File: config.mk
export PLATFORM = ihp-sg13g2
export DESIGN_NAME = serial_adder_fsm
export DESIGN_NICKNAME = d
export VERILOG_FILES = /design/src/rtl/serial_adder_pkg.sv /design/src/rtl/full_adder_cell.sv /design/src/rtl/serial_adder_fsm.sv
export SDC_FILE = /design/constraint.sdc
export NUM_CORES = 1
export LEC_CHECK = 0
export BUFFER_PORTS_ARGS = -buffer_cell sg13g2_buf_2
export CAP_MARGIN = 20
export CORE_MARGIN = 20
export CORE_UTILIZATION = 56
export CTS_CLUSTER_SIZE = 5
export DETAILED_ROUTE_END_ITERATION = 16
export PLACE_DENSITY_LB_ADDON = 0.25
export SKIP_CTS_REPAIR_TIMING = 1
export SYNTH_ARGS = -nofsm -noshare
export SYNTH_HDL_FRONTEND = slang
export SYNTH_HIERARCHICAL = 1
export SYNTH_SLANG_ARGS = --single-unit
File: constraint.sdc
create_clock -name clk_in -period 1.3 [get_ports clk_in]
set_clock_uncertainty 0.05 [all_clocks]
set_input_delay 0.325 -clock clk_in [delete_from_list [all_inputs] [get_ports clk_in]]
set_output_delay 0.325 -clock clk_in [all_outputs]
set_load 0.05 [all_outputs]
File: src/rtl/serial_adder_pkg.sv
// Shared state encoding and default width for the bit-serial adder.
package serial_adder_pkg;

  typedef enum logic [1:0] {
    ST_IDLE = 2'b00,
    ST_ADD  = 2'b01,
    ST_DONE = 2'b10
  } state_t;

  localparam int DEFAULT_WIDTH = 8;

endpackage

File: src/rtl/full_adder_cell.sv
// Combinational full adder: two half-adder stages whose carries are ORed.
module full_adder_cell (
  input  logic a_in,
  input  logic b_in,
  input  logic c_in,
  output logic sum_out,
  output logic carry_out
);

  logic ha1_sum, ha1_carry, ha2_carry;

  assign ha1_sum   = a_in ^ b_in;
  assign ha1_carry = a_in & b_in;
  assign sum_out   = ha1_sum ^ c_in;
  assign ha2_carry = ha1_sum & c_in;
  assign carry_out = ha1_carry | ha2_carry;

endmodule

File: src/rtl/serial_adder_fsm.sv
// Bit-serial WIDTH-bit adder, LSB first, with start/busy/done handshake.
// Define SERIAL_ADDER_OVF_EN to add the registered signed-overflow output.
module serial_adder_fsm
  import serial_adder_pkg::*;
#(
  parameter int WIDTH = DEFAULT_WIDTH
) (
  input  logic             clk_in,
  input  logic             rst_n_in,
  input  logic             start_in,
  input  logic [WIDTH-1:0] a_in,
  input  logic [WIDTH-1:0] b_in,
  input  logic             carry_in,
  output logic             busy_out,
  output logic             done_out,
  output logic [WIDTH-1:0] sum_out,
  output logic             carry_out
`ifdef SERIAL_ADDER_OVF_EN
  ,
  output logic             overflow_out
`endif
);

  localparam int CNT_W = $clog2(WIDTH) + 1;
  localparam logic [CNT_W-1:0] LAST_CNT = CNT_W'(WIDTH - 1);

  state_t           state_q, state_d;
  logic [WIDTH-1:0] a_sh_q, a_sh_d;
  logic [WIDTH-1:0] b_sh_q, b_sh_d;
  logic [WIDTH-1:0] r_q, r_d;
  logic [WIDTH-1:0] sum_q, sum_d;
  logic [WIDTH-1:0] s_msb;
  logic             c_q, c_d;
  logic             cout_q, cout_d;
  logic [CNT_W-1:0] cnt_q, cnt_d;
  logic             fa_sum, fa_cout;
  logic             last_bit;

  full_adder_cell u_fa (
    .a_in      (a_sh_q[0]),
    .b_in      (b_sh_q[0]),
    .c_in      (c_q),
    .sum_out   (fa_sum),
    .carry_out (fa_cout)
  );

  assign last_bit = (cnt_q == LAST_CNT);

  always_comb begin
    state_d = state_q;
    a_sh_d  = a_sh_q;
    b_sh_d  = b_sh_q;
    r_d     = r_q;
    sum_d   = sum_q;
    c_d     = c_q;
    cout_d  = cout_q;
    cnt_d   = cnt_q;
    // New sum bit enters at the MSB so the LSB-first stream ends up in order
    s_msb            = '0;
    s_msb[WIDTH-1]   = fa_sum;
    case (state_q)
      ST_IDLE: begin
        if (start_in) begin
          a_sh_d  = a_in;
          b_sh_d  = b_in;
          c_d     = carry_in;
          r_d     = '0;
          cnt_d   = '0;
          state_d = ST_ADD;
        end
      end
      ST_ADD: begin
        a_sh_d = a_sh_q >> 1;
        b_sh_d = b_sh_q >> 1;
        c_d    = fa_cout;
        r_d    = (r_q >> 1) | s_msb;
        cnt_d  = cnt_q + CNT_W'(1);
        if (last_bit) begin
          sum_d   = r_d;
          cout_d  = fa_cout;
          state_d = ST_DONE;
        end
      end
      ST_DONE: state_d = ST_IDLE;
      default: state_d = ST_IDLE;
    endcase
  end

  always_ff @(posedge clk_in or negedge rst_n_in) begin
    if (!rst_n_in) begin
      state_q <= ST_IDLE;
      a_sh_q  <= '0;
      b_sh_q  <= '0;
      r_q     <= '0;
      sum_q   <= '0;
      c_q     <= 1'b0;
      cout_q  <= 1'b0;
      cnt_q   <= '0;
    end else begin
      state_q <= state_d;
      a_sh_q  <= a_sh_d;
      b_sh_q  <= b_sh_d;
      r_q     <= r_d;
      sum_q   <= sum_d;
      c_q     <= c_d;
      cout_q  <= cout_d;
      cnt_q   <= cnt_d;
    end
  end

  assign busy_out  = (state_q == ST_ADD);
  assign done_out  = (state_q == ST_DONE);
  assign sum_out   = sum_q;
  assign carry_out = cout_q;

`ifdef SERIAL_ADDER_OVF_EN
  // On the MSB step c_q is the carry into the MSB and fa_cout the carry out
  logic ovf_q;

  always_ff @(posedge clk_in or negedge rst_n_in) begin
    if (!rst_n_in) begin
      ovf_q <= 1'b0;
    end else if ((state_q == ST_ADD) && last_bit) begin
      ovf_q <= c_q ^ fa_cout;
    end
  end

  assign overflow_out = ovf_q;
`else
  // Without the overflow output the MSB carries are not observed separately
`endif

endmodule

==> results of run 1 <==
## state kept, by name, indices dropped and copies added (netlist names)
register   count
a_sh_q         8
b_sh_q         8
sum_out        8
r_q            7
cnt_q          4
state_q        2
c_q            1
carry_out      1
## layout make-up
| cell class | count | area share, % |
|---|---|---|
| flip-flops and latches | 39 | 51.3 |
| multi-input cells | 97 | 32.6 |
| repair buffers | 50 | 11.8 |
| clock buffers | 9 | 3.51 |
| inverters | 4 | 0.585 |
| clock inverters | 1 | 0.146 |
## final timing paths
path | to | slack [ns] | startpoint | cells past startpoint
max in group asynchronous | a_sh_q[1]$_DFFE_PN0P_ | 0.61 | rst_n_in | 2
max reg2reg | sum_out[3]$_DFFE_PN0P_ | 0.15 | state_q[0]$_DFFE_PN0P_ | 4
min | a_sh_q[5]$_DFFE_PN0P_ | 0.24 | a_sh_q[5]$_DFFE_PN0P_ | 2
min reg2reg | a_sh_q[5]$_DFFE_PN0P_ | 0.24 | a_sh_q[5]$_DFFE_PN0P_ | 2
max | busy_out | 0.06 | state_q[0]$_DFFE_PN0P_ | 3
min in group asynchronous | r_q[1]$_DFFE_PN0P_ | 0.29 | rst_n_in | 1
## cells in the final DEF (no fill, tap or decap), types with 2 or more instances in the layout
master and instances:
a21o_1 7, a21oi_1 2, a22oi_1 7, and2_1 7, buf_1 18, buf_2 30
buf_4 10, dfrbpq_1 39, inv_1 5, mux2_1 31, nand2_1 3, nand3_1 2
nor2_1 4, nor2b_1 7, o21ai_1 17, or2_1 2, xnor2_1 2
## worst register-to-register path, stage delays in order, from the launching register on
cell      delay (ns)
dfrbpq_1        0.24
nand2b_1        0.18
nor3_2          0.14
buf_1           0.23
mux2_1          0.21
## logic make-up (layout without fill, tap and decap cells)
kind of cell,count (synthesis),in the layout,share of synthesized area (%)
AOI/OAI and AO/OA,33,33,10.3
DFF,39,39,58.1
and+or+nand+nor,31,31,8.56
muxes,31,31,17.1
xor gates and xnor gates,2,2,0.884
buffers and inverters,12,64,5.03
## Yosys cell counts, types with 3 or more instances
library cell   n  area [um2]
dfrbpq_1      39        1910
nand2_1        3        21.8
o21ai_1       17         154
a21o_1         7        88.9
nor2_1         4        29.0
nor2b_1        8        72.6
buf_1          3        21.8
a22oi_1        7        75.9
inv_1          4        21.8
mux2_1        31         562
and2_1         7        63.5
## per-stage QoR
stage	power (mW)	hold WS, ns	util (%)	instance area [um2]
2_1_floorplan	3.83	0.220	-	3290
3_3_place_gp	4.04	0.231	65.0	3560
3_5_place_dp	4.12	0.235	65.0	3560
4_1_cts	4.63	0.246	67.5	3700
5_1_grt	4.82	0.258	67.9	3720
6_report	4.61	0.242	67.9	3720
## power breakdown
group,total (mW),internal (mW),switching [mW]
registers,2.57,2.35,0.220
logic,1.53,0.776,0.754
clock network,0.506,0.255,0.251
total,4.61,3.39,1.22
## layer usage
metal,part of all wire (%),vias up,wire (um)
Metal1,-,660,-
Metal2,55,548,2910
Metal4,3.0,0,159
Metal3,42,22,2200
Metal5,0,-,0
==> impl_metrics.csv, run 1 <==
group,metric,value,unit
outcome,status,"complete, no violations",
finish,final_nets,221,
synthesis,syn_nets,168,
die,ios,31,
worst_setup_path,endpoint_kind,"primary output",
min_path,hp-class,"reg2reg",
finish,fill_cells,264,
worst_setup_path,criticalPathCategory,"reg2out",
synthesis,syn_area,3290,um2
grt,antenna_found_initial,0,
placement,io_buffer_count,30,
worst_setup_path,slowest_stage,"dfrbpq_1",
cts,clk_pin_slew,0.04,ns
finish,final_cells,200,
finish,area_growth_syn_to_layout,13.3,%
sta,fin_ws,0.0570,ns
worst_setup_path,crit_chain,"nand2b_1 > inv_1 > buf_2",
synthesis,ys_seq_area_share,58.1,%
worst_setup_path,critPathMaxStageDelay,0.24,ns
routing,drtPass1Iterations,4,
routing,wl_per_cell,26.3,um
die,dieArea,13600,um2
sta,finalSetupViolCount,0,
finish,ff_latch_area,1910,um2
finish,diodes,0,
grt,grt.overflow.total,0,
die,start_util,59.9,%
cts,cts_tree,"done",
synthesis,synth_cells,148,
worst_setup_path,critPathLaunchType,"flip-flop",
pwr,p_per_area,1240,nW/um2
die,die_x,117,um
grt,top_usage_layer,"Metal2",
worst_setup_path,cp.arrival,0.87,ns
die,rows,19,
pwr,leakage,130,nW
routing,vias,1230,
sta,period_share,95.6,%
sta,tightestPinTransition,0.231,ns
synthesis,ys_ff_latch,39,
worst_setup_path,crit_required,0.93,ns
placement,gp_congestion,0.516,
cts,cts_buffer_depth,2,
placement,dp_slack,0.152,ns
routing,wl,5270,um
worst_setup_path,crit_buf_inv,2,
cts,root_buffer,"buf_4",
cts,cts_buffers,9,
job,maxCapViolations,0,
grt,grt_max_degree,9,
die,tap_cells,0,
finish,multi_input_area,1210,um2
grt,metal4_usage,0.242,%
synthesis,avgSynthCellArea,22.2,um2
sta,slew-limit-headroom,90.8,%
die,die_y,117,um
synthesis,synth_cell_types,23,
routing,drcViolationCount,0,
die,coreArea,5480,um2
grt,grt.total_usage,5.56,%
sta,drv_fanout,0,
sta,tns,0,ns
sta,fmax,0.804,GHz
grt,first_global_vias,1270,
worst_setup_path,critical_path.top_delay_family,"flip-flops",
sta,finalCriticalPeriod,1.24,ns
placement,post-place-cells,190,
finish,drive_above_1_share,22.0,%
placement,dpl.hpwl,4040,um
sta,hold_violations,0,
synthesis,ys.warnings.count,4,
cts,cts_max_level,3,
grt,metal3_usage,8.28,%
synthesis,ys.flop_type,"dfrbpq_1",
worst_setup_path,crit_path_max_fanout,5,
sta,rsz0062_at_grt,"no",
pwr,peakVddDrop,6.95,mV
routing,ant_nets,0,
cts,cts.sinks,39,
grt,grt_pass1_wl,8200,um
grt,grt_util_metal2,14.6,%
cts,insertion_delay,0.22,ns
routing,routed_via_density,6.15,
routing,drtIter0Drc,49,
sta,slew_violations,0,
No activity file was read; power rests on OpenSTA's default activity.
==> run 2, diff against run 1 <==
--- a/config.mk
+++ b/config.mk
@@ -6,9 +6,9 @@
 export NUM_CORES = 1
 export LEC_CHECK = 0
 export BUFFER_PORTS_ARGS = -buffer_cell sg13g2_buf_2
-export CAP_MARGIN = 20
+export CAP_MARGIN = 25
 export CORE_MARGIN = 20
-export CORE_UTILIZATION = 56
+export CORE_UTILIZATION = 60
 export CTS_CLUSTER_SIZE = 5
 export DETAILED_ROUTE_END_ITERATION = 16
 export PLACE_DENSITY_LB_ADDON = 0.25
==> constraint.sdc (replaced) <==
create_clock -name clk_in -period 1.45 [get_ports clk_in]
set_clock_uncertainty 0.05 [all_clocks]
set_input_delay 0.3625 -clock clk_in [delete_from_list [all_inputs] [get_ports clk_in]]
set_output_delay 0.3625 -clock clk_in [all_outputs]
set_load 0.05 [all_outputs]
==> impl_metrics.csv, run 2 (synthesis results as in run 1) <==
group,metric,value,unit
placement,dp_slack,0.235,ns
routing,vias,1273,
routing,drtPass1Iterations,6,
worst_setup_path,regToRegSetupSlack,0.23,ns
sta,hold_violations,0,
finish,drive_above_1_share,21.2,%
die,start_util,65.8,%
die,dieArea,13000,um2
worst_setup_path,critPathMaxStageDelay,0.21,ns
sta,whs,0.252,ns
finish,layout_commonest_cell,"dfrbpq_1",
finish,diodes,0,
die,die_x,114,um
cts,clk_pin_slew,0.04,ns
placement,gp_congestion,0.515,
worst_setup_path,crit_path_start,"state_q[1]$_DFFE_PN0P_",
routing,metal2_length,2820,um
worst_setup_path,criticalPathCategory,"reg2out",
routing,metal4_length,107,um
sta,period_share,89.6,%
cts,cts.sinks,39,
finish,area_growth_syn_to_layout,12.1,%
grt,grt.overflow.total,0,
worst_setup_path,ff2ff_path_depth,4,
worst_setup_path,crit_buf_inv,2,
outcome,status,"complete, no violations",
routing,highest_layer,"Metal4",
grt,grt_max_degree,9,
worst_setup_path,path_depth,3,
sta,drv_fanout,0,
sta,finalSetupViolCount,0,
sta,slew_violations,0,
sta,rsz0062_at_grt,"no",
die,tap_cells,0,
sta,finalCriticalPeriod,1.30,ns
cts,cts_max_level,3,
finish,layout_common_cells,"dfrbpq_1 (39), mux2_1 (31), buf_2 (31)",
worst_setup_path,slowest_stage,"dfrbpq_1",
worst_setup_path,crit_required,1.04,ns
routing,wl,5130,um
die,rows,18,
pwr,power.total,4.11,mW
min_path,timing.hold.worst.start,"b_sh_q[1]$_DFFE_PN0P_",
grt,grt.total_usage,5.91,%
pwr,p_per_area,1120,nW/um2
worst_setup_path,cp.arrival,0.89,ns
pwr,peakVddDrop,6.37,mV
worst_setup_path,crit_chain,"buf_1 > nor2b_1 > buf_2",
job,maxCapViolations,0,
sta,fmax,0.770,GHz
grt,antenna_found_initial,0,
pwr,leakage,106,nW
placement,io_buffer_count,30,
routing,metal3WireLength,2200,um
worst_setup_path,critical_path.top_delay_family,"buffers and inverters",
cts,root_buffer,"buf_4",
routing,drcViolationCount,0,
worst_setup_path,endpoint_kind,"primary output",
routing,wl_per_cell,25.9,um
sta,slew-limit-headroom,91.3,%
placement,dpl.hpwl,3970,um
grt,grt_pass1_wl,8190,um
cts,cts_buffer_depth,2,
min_path,hold_end,"b_sh_q[1]$_DFFE_PN0P_",
cts,cts_tree,"done",
grt,first_global_vias,1320,
routing,routed_via_density,6.43,
worst_setup_path,critPathLaunchType,"flip-flop",
die,ios,31,
worst_setup_path,r2r-start,"cnt_q[0]$_DFFE_PN0P_",
cts,cts_buffers,9,
min_path,whs_path_depth,2,
routing,ant_nets,0,
sta,tns,0,ns
sta,fin_ws,0.151,ns
worst_setup_path,reg2reg_to,"sum_out[0]$_DFFE_PN0P_",
finish,final_nets,219,
min_path,hp-class,"reg2reg",
routing,drtIter0Drc,87,
die,die_y,114,um
worst_setup_path,crit_path_max_fanout,8,
die,coreArea,5000,um2
sta,tightestPinTransition,0.218,ns
cts,insertion_delay,0.22,ns
run 2: cell types whose count changed in the layout (fill, tap and decap cells not counted), sizes merged:
cell / delta
buf: -2
run 2: worst max path at each step:
stage | slack (ns) | end
5_1_grt | 0.06 | done_out
2_1_floorplan | 0.14 | done_out
3_3_place_gp | 0.29 | a_sh_q[0]$_DFFE_PN0P_
4_1_cts | 0.14 | done_out
6_report | 0.15 | done_out
3_5_place_dp | 0.24 | sum_out[0]$_DFFE_PN0P_
run 2: where the power goes:
group          switching [mW]  internal [mW]  total, mW
clock                   0.225          0.229      0.454
sequential              0.195           2.11       2.30
combinational           0.669          0.685       1.35
total                    1.09           3.02       4.11
run 2: metal layers:
layer	track usage, %	vias up
Metal4	0	0
Metal2	15.2	582
Metal1	-	657
Metal3	9.17	34
Metal5	0	-
run 2: area by class of cell:
type                    instances  area (um2)
flip-flops and latches         39        1910
multi-input cells              97        1210
fillers                       212        1310
repair buffers                 48         405
clock buffers                   9         131
inverters                       4        21.8
clock inverters                 1        5.44
run 2: stage by stage:
step	instance area, um2	utilization (%)	std cells
after floorplan	3290	-	148
after global placement	3550	71.0	188
after detailed placement	3550	71.0	188
after CTS	3680	73.7	198
after global routing	3680	73.7	198
final	3680	73.7	198
run 2: worst min-delay path, cell delays in order, from the launching register on:
cell and delay, ns:
dfrbpq_1 0.18, o21ai_1 0.04, o21ai_1 0.04
==> run 3, diff against run 2 <==
--- a/config.mk
+++ b/config.mk
@@ -8,7 +8,7 @@
 export BUFFER_PORTS_ARGS = -buffer_cell sg13g2_buf_2
 export CAP_MARGIN = 25
 export CORE_MARGIN = 20
-export CORE_UTILIZATION = 60
+export CORE_UTILIZATION = 56
 export CTS_CLUSTER_SIZE = 5
 export DETAILED_ROUTE_END_ITERATION = 16
 export PLACE_DENSITY_LB_ADDON = 0.25
==> constraint.sdc (replaced) <==
create_clock -name clk_in -period 1.22 [get_ports clk_in]
set_clock_uncertainty 0.05 [all_clocks]
set_input_delay 0.305 -clock clk_in [delete_from_list [all_inputs] [get_ports clk_in]]
set_output_delay 0.305 -clock clk_in [all_outputs]
set_load 0.05 [all_outputs]
==> impl_metrics.csv, run 3 (synthesis results as in run 1) <==
group,metric,value,unit
outcome,status,"complete, no violations",
routing,metal2_length,2960,um
routing,metal3WireLength,2200,um
sta,drv_fanout,0,
finish,final_nets,221,
cts,cts_buffer_depth,2,
pwr,peakVddDrop,6.35,mV
cts,cts.sinks,39,
pwr,leakage,130,nW
pwr,p_seq_share,55.0,%
placement,dpl_cell_area,3640,um2
routing,ant_nets,0,
sta,period_share,93.9,%
routing,drtPass1Iterations,4,
routing,wl,5240,um
sta,tightestPinTransition,0.220,ns
finish,final_cells,200,
finish,design_area,3790,um2
die,rows,19,
sta,finalSetupViolCount,0,
pwr,clkPwrFrac,11.0,%
pwr,p_per_area,1310,nW/um2
worst_setup_path,crit_path_max_fanout,7,
finish,fill_cells,248,
worst_setup_path,endpoint_kind,"primary output",
grt,grt_max_degree,9,
grt,antenna_found_initial,0,
routing,wl_per_cell,26.2,um
finish,diodes,0,
sta,rsz0062_at_grt,"no",
finish,multi_input_area,1210,um2
finish,drive_above_1_share,25.5,%
finish,layout_commonest_cell,"dfrbpq_1",
cts,insertion_delay,0.22,ns
pwr,power.total,4.96,mW
sta,tns,0,ns
worst_setup_path,crit_required,0.87,ns
placement,post-place-cells,190,
worst_setup_path,criticalPathCategory,"reg2out",
routing,routed_via_density,6.13,
pwr,combPwrFrac,34.0,%
die,dieArea,13600,um2
routing,drtIter0Drc,74,
die,tap_cells,0,
finish,ff_latch_area,1910,um2
die,start_util,59.9,%
worst_setup_path,critPathLaunchType,"flip-flop",
routing,drcViolationCount,0,
grt,grt.overflow.total,0,
die,die_y,117,um
sta,slew-limit-headroom,91.2,%
cts,root_buffer,"buf_4",
worst_setup_path,cp.arrival,0.79,ns
placement,gp_congestion,0.514,
routing,vias,1226,
grt,grt_pass1_wl,8280,um
placement,io_buffer_count,30,
routing,metal4_length,79,um
die,coreArea,5480,um2
grt,first_global_vias,1335,
grt,grt.total_usage,5.57,%
finish,area_growth_syn_to_layout,15.4,%
sta,hold_violations,0,
die,ios,31,
pwr,p_sw,1.31,mW
sta,fmax,0.873,GHz
placement,dpl.hpwl,4070,um
die,die_x,117,um
cts,cts_tree,"done",
pwr,p_int,3.66,mW
sta,finalCriticalPeriod,1.15,ns
cts,cts_max_level,3,
min_path,hp-class,"in2async",
sta,slew_violations,0,
sta,whs,0.255,ns
cts,cts_buffers,9,
pwr,switching_share,26.3,%
job,maxCapViolations,0,
finish,layout_common_cells,"dfrbpq_1 (39), buf_2 (32), mux2_1 (31)",
cts,clk_pin_slew,0.04,ns
run 3: cell count changes in the layout (fill, tap and decap cells not counted):
cell     previous run  this run
buf_1              17        11
buf_8               0         4
buf_4               9        12
buf_2              31        32
nor2b_1             8         7
nor2b_2             0         1
run 3: critical path, stage by stage (launching register included):
cell      delay, ns
dfrbpq_1       0.20
buf_2          0.10
buf_4          0.11
nor2b_2        0.03
buf_2          0.13
run 3: final cells by class:
| class | count | area share [%] |
|---|---|---|
| sequential | 39 | 50.4 |
| clock buffer | 9 | 3.45 |
| multi-input combinational | 97 | 32.0 |
| inverter | 4 | 0.574 |
| clock inverter | 1 | 0.144 |
| timing repair buffer | 50 | 13.4 |
run 3: path summary, 6_finish.rpt:
check,startpoint,to,slack [ns],cells after the start
worst min register to register,a_sh_q[5]$_DFFE_PN0P_,a_sh_q[5]$_DFFE_PN0P_,0.26,2
min in group clk_in,a_in[7],a_sh_q[7]$_DFFE_PN0P_,0.26,3
max in group asynchronous,rst_n_in,sum_out[3]$_DFFE_PN0P_,0.59,3
worst max-delay path,state_q[0]$_DFFE_PN0P_,done_out,0.07,4
worst max register to register,state_q[1]$_DFFE_PN0P_,a_sh_q[0]$_DFFE_PN0P_,0.10,5
worst min-delay path,rst_n_in,cnt_q[2]$_DFFE_PN0P_,0.25,1
run 3: power groups by stage:
stage / Clock [mW] / Sequential (mW) / Combinational [mW]
final: 0.545 / 2.73 / 1.69
after global routing: 0.600 / 2.77 / 1.83
after CTS: 0.560 / 2.73 / 1.69
after detailed placement: 0 / 2.75 / 1.68
after global placement: 0 / 2.73 / 1.63
after floorplan: 0 / 2.89 / 1.19
run 3: stage by stage:
step	util, %	setup WS, ns
6_report	69.1	0.0743
3_5_place_dp	66.5	0.0958
5_1_grt	69.1	0.00629
2_1_floorplan	-	0.0892
4_1_cts	69.0	-0.0248
3_3_place_gp	66.5	0.0966
run 3: layer usage:
metal | part of all wire [%] | GRT usage (%)
Metal2 | 56 | 15.1
Metal4 | 1.5 | 0
Metal5 | 0 | 0
Metal3 | 42 | 8.10
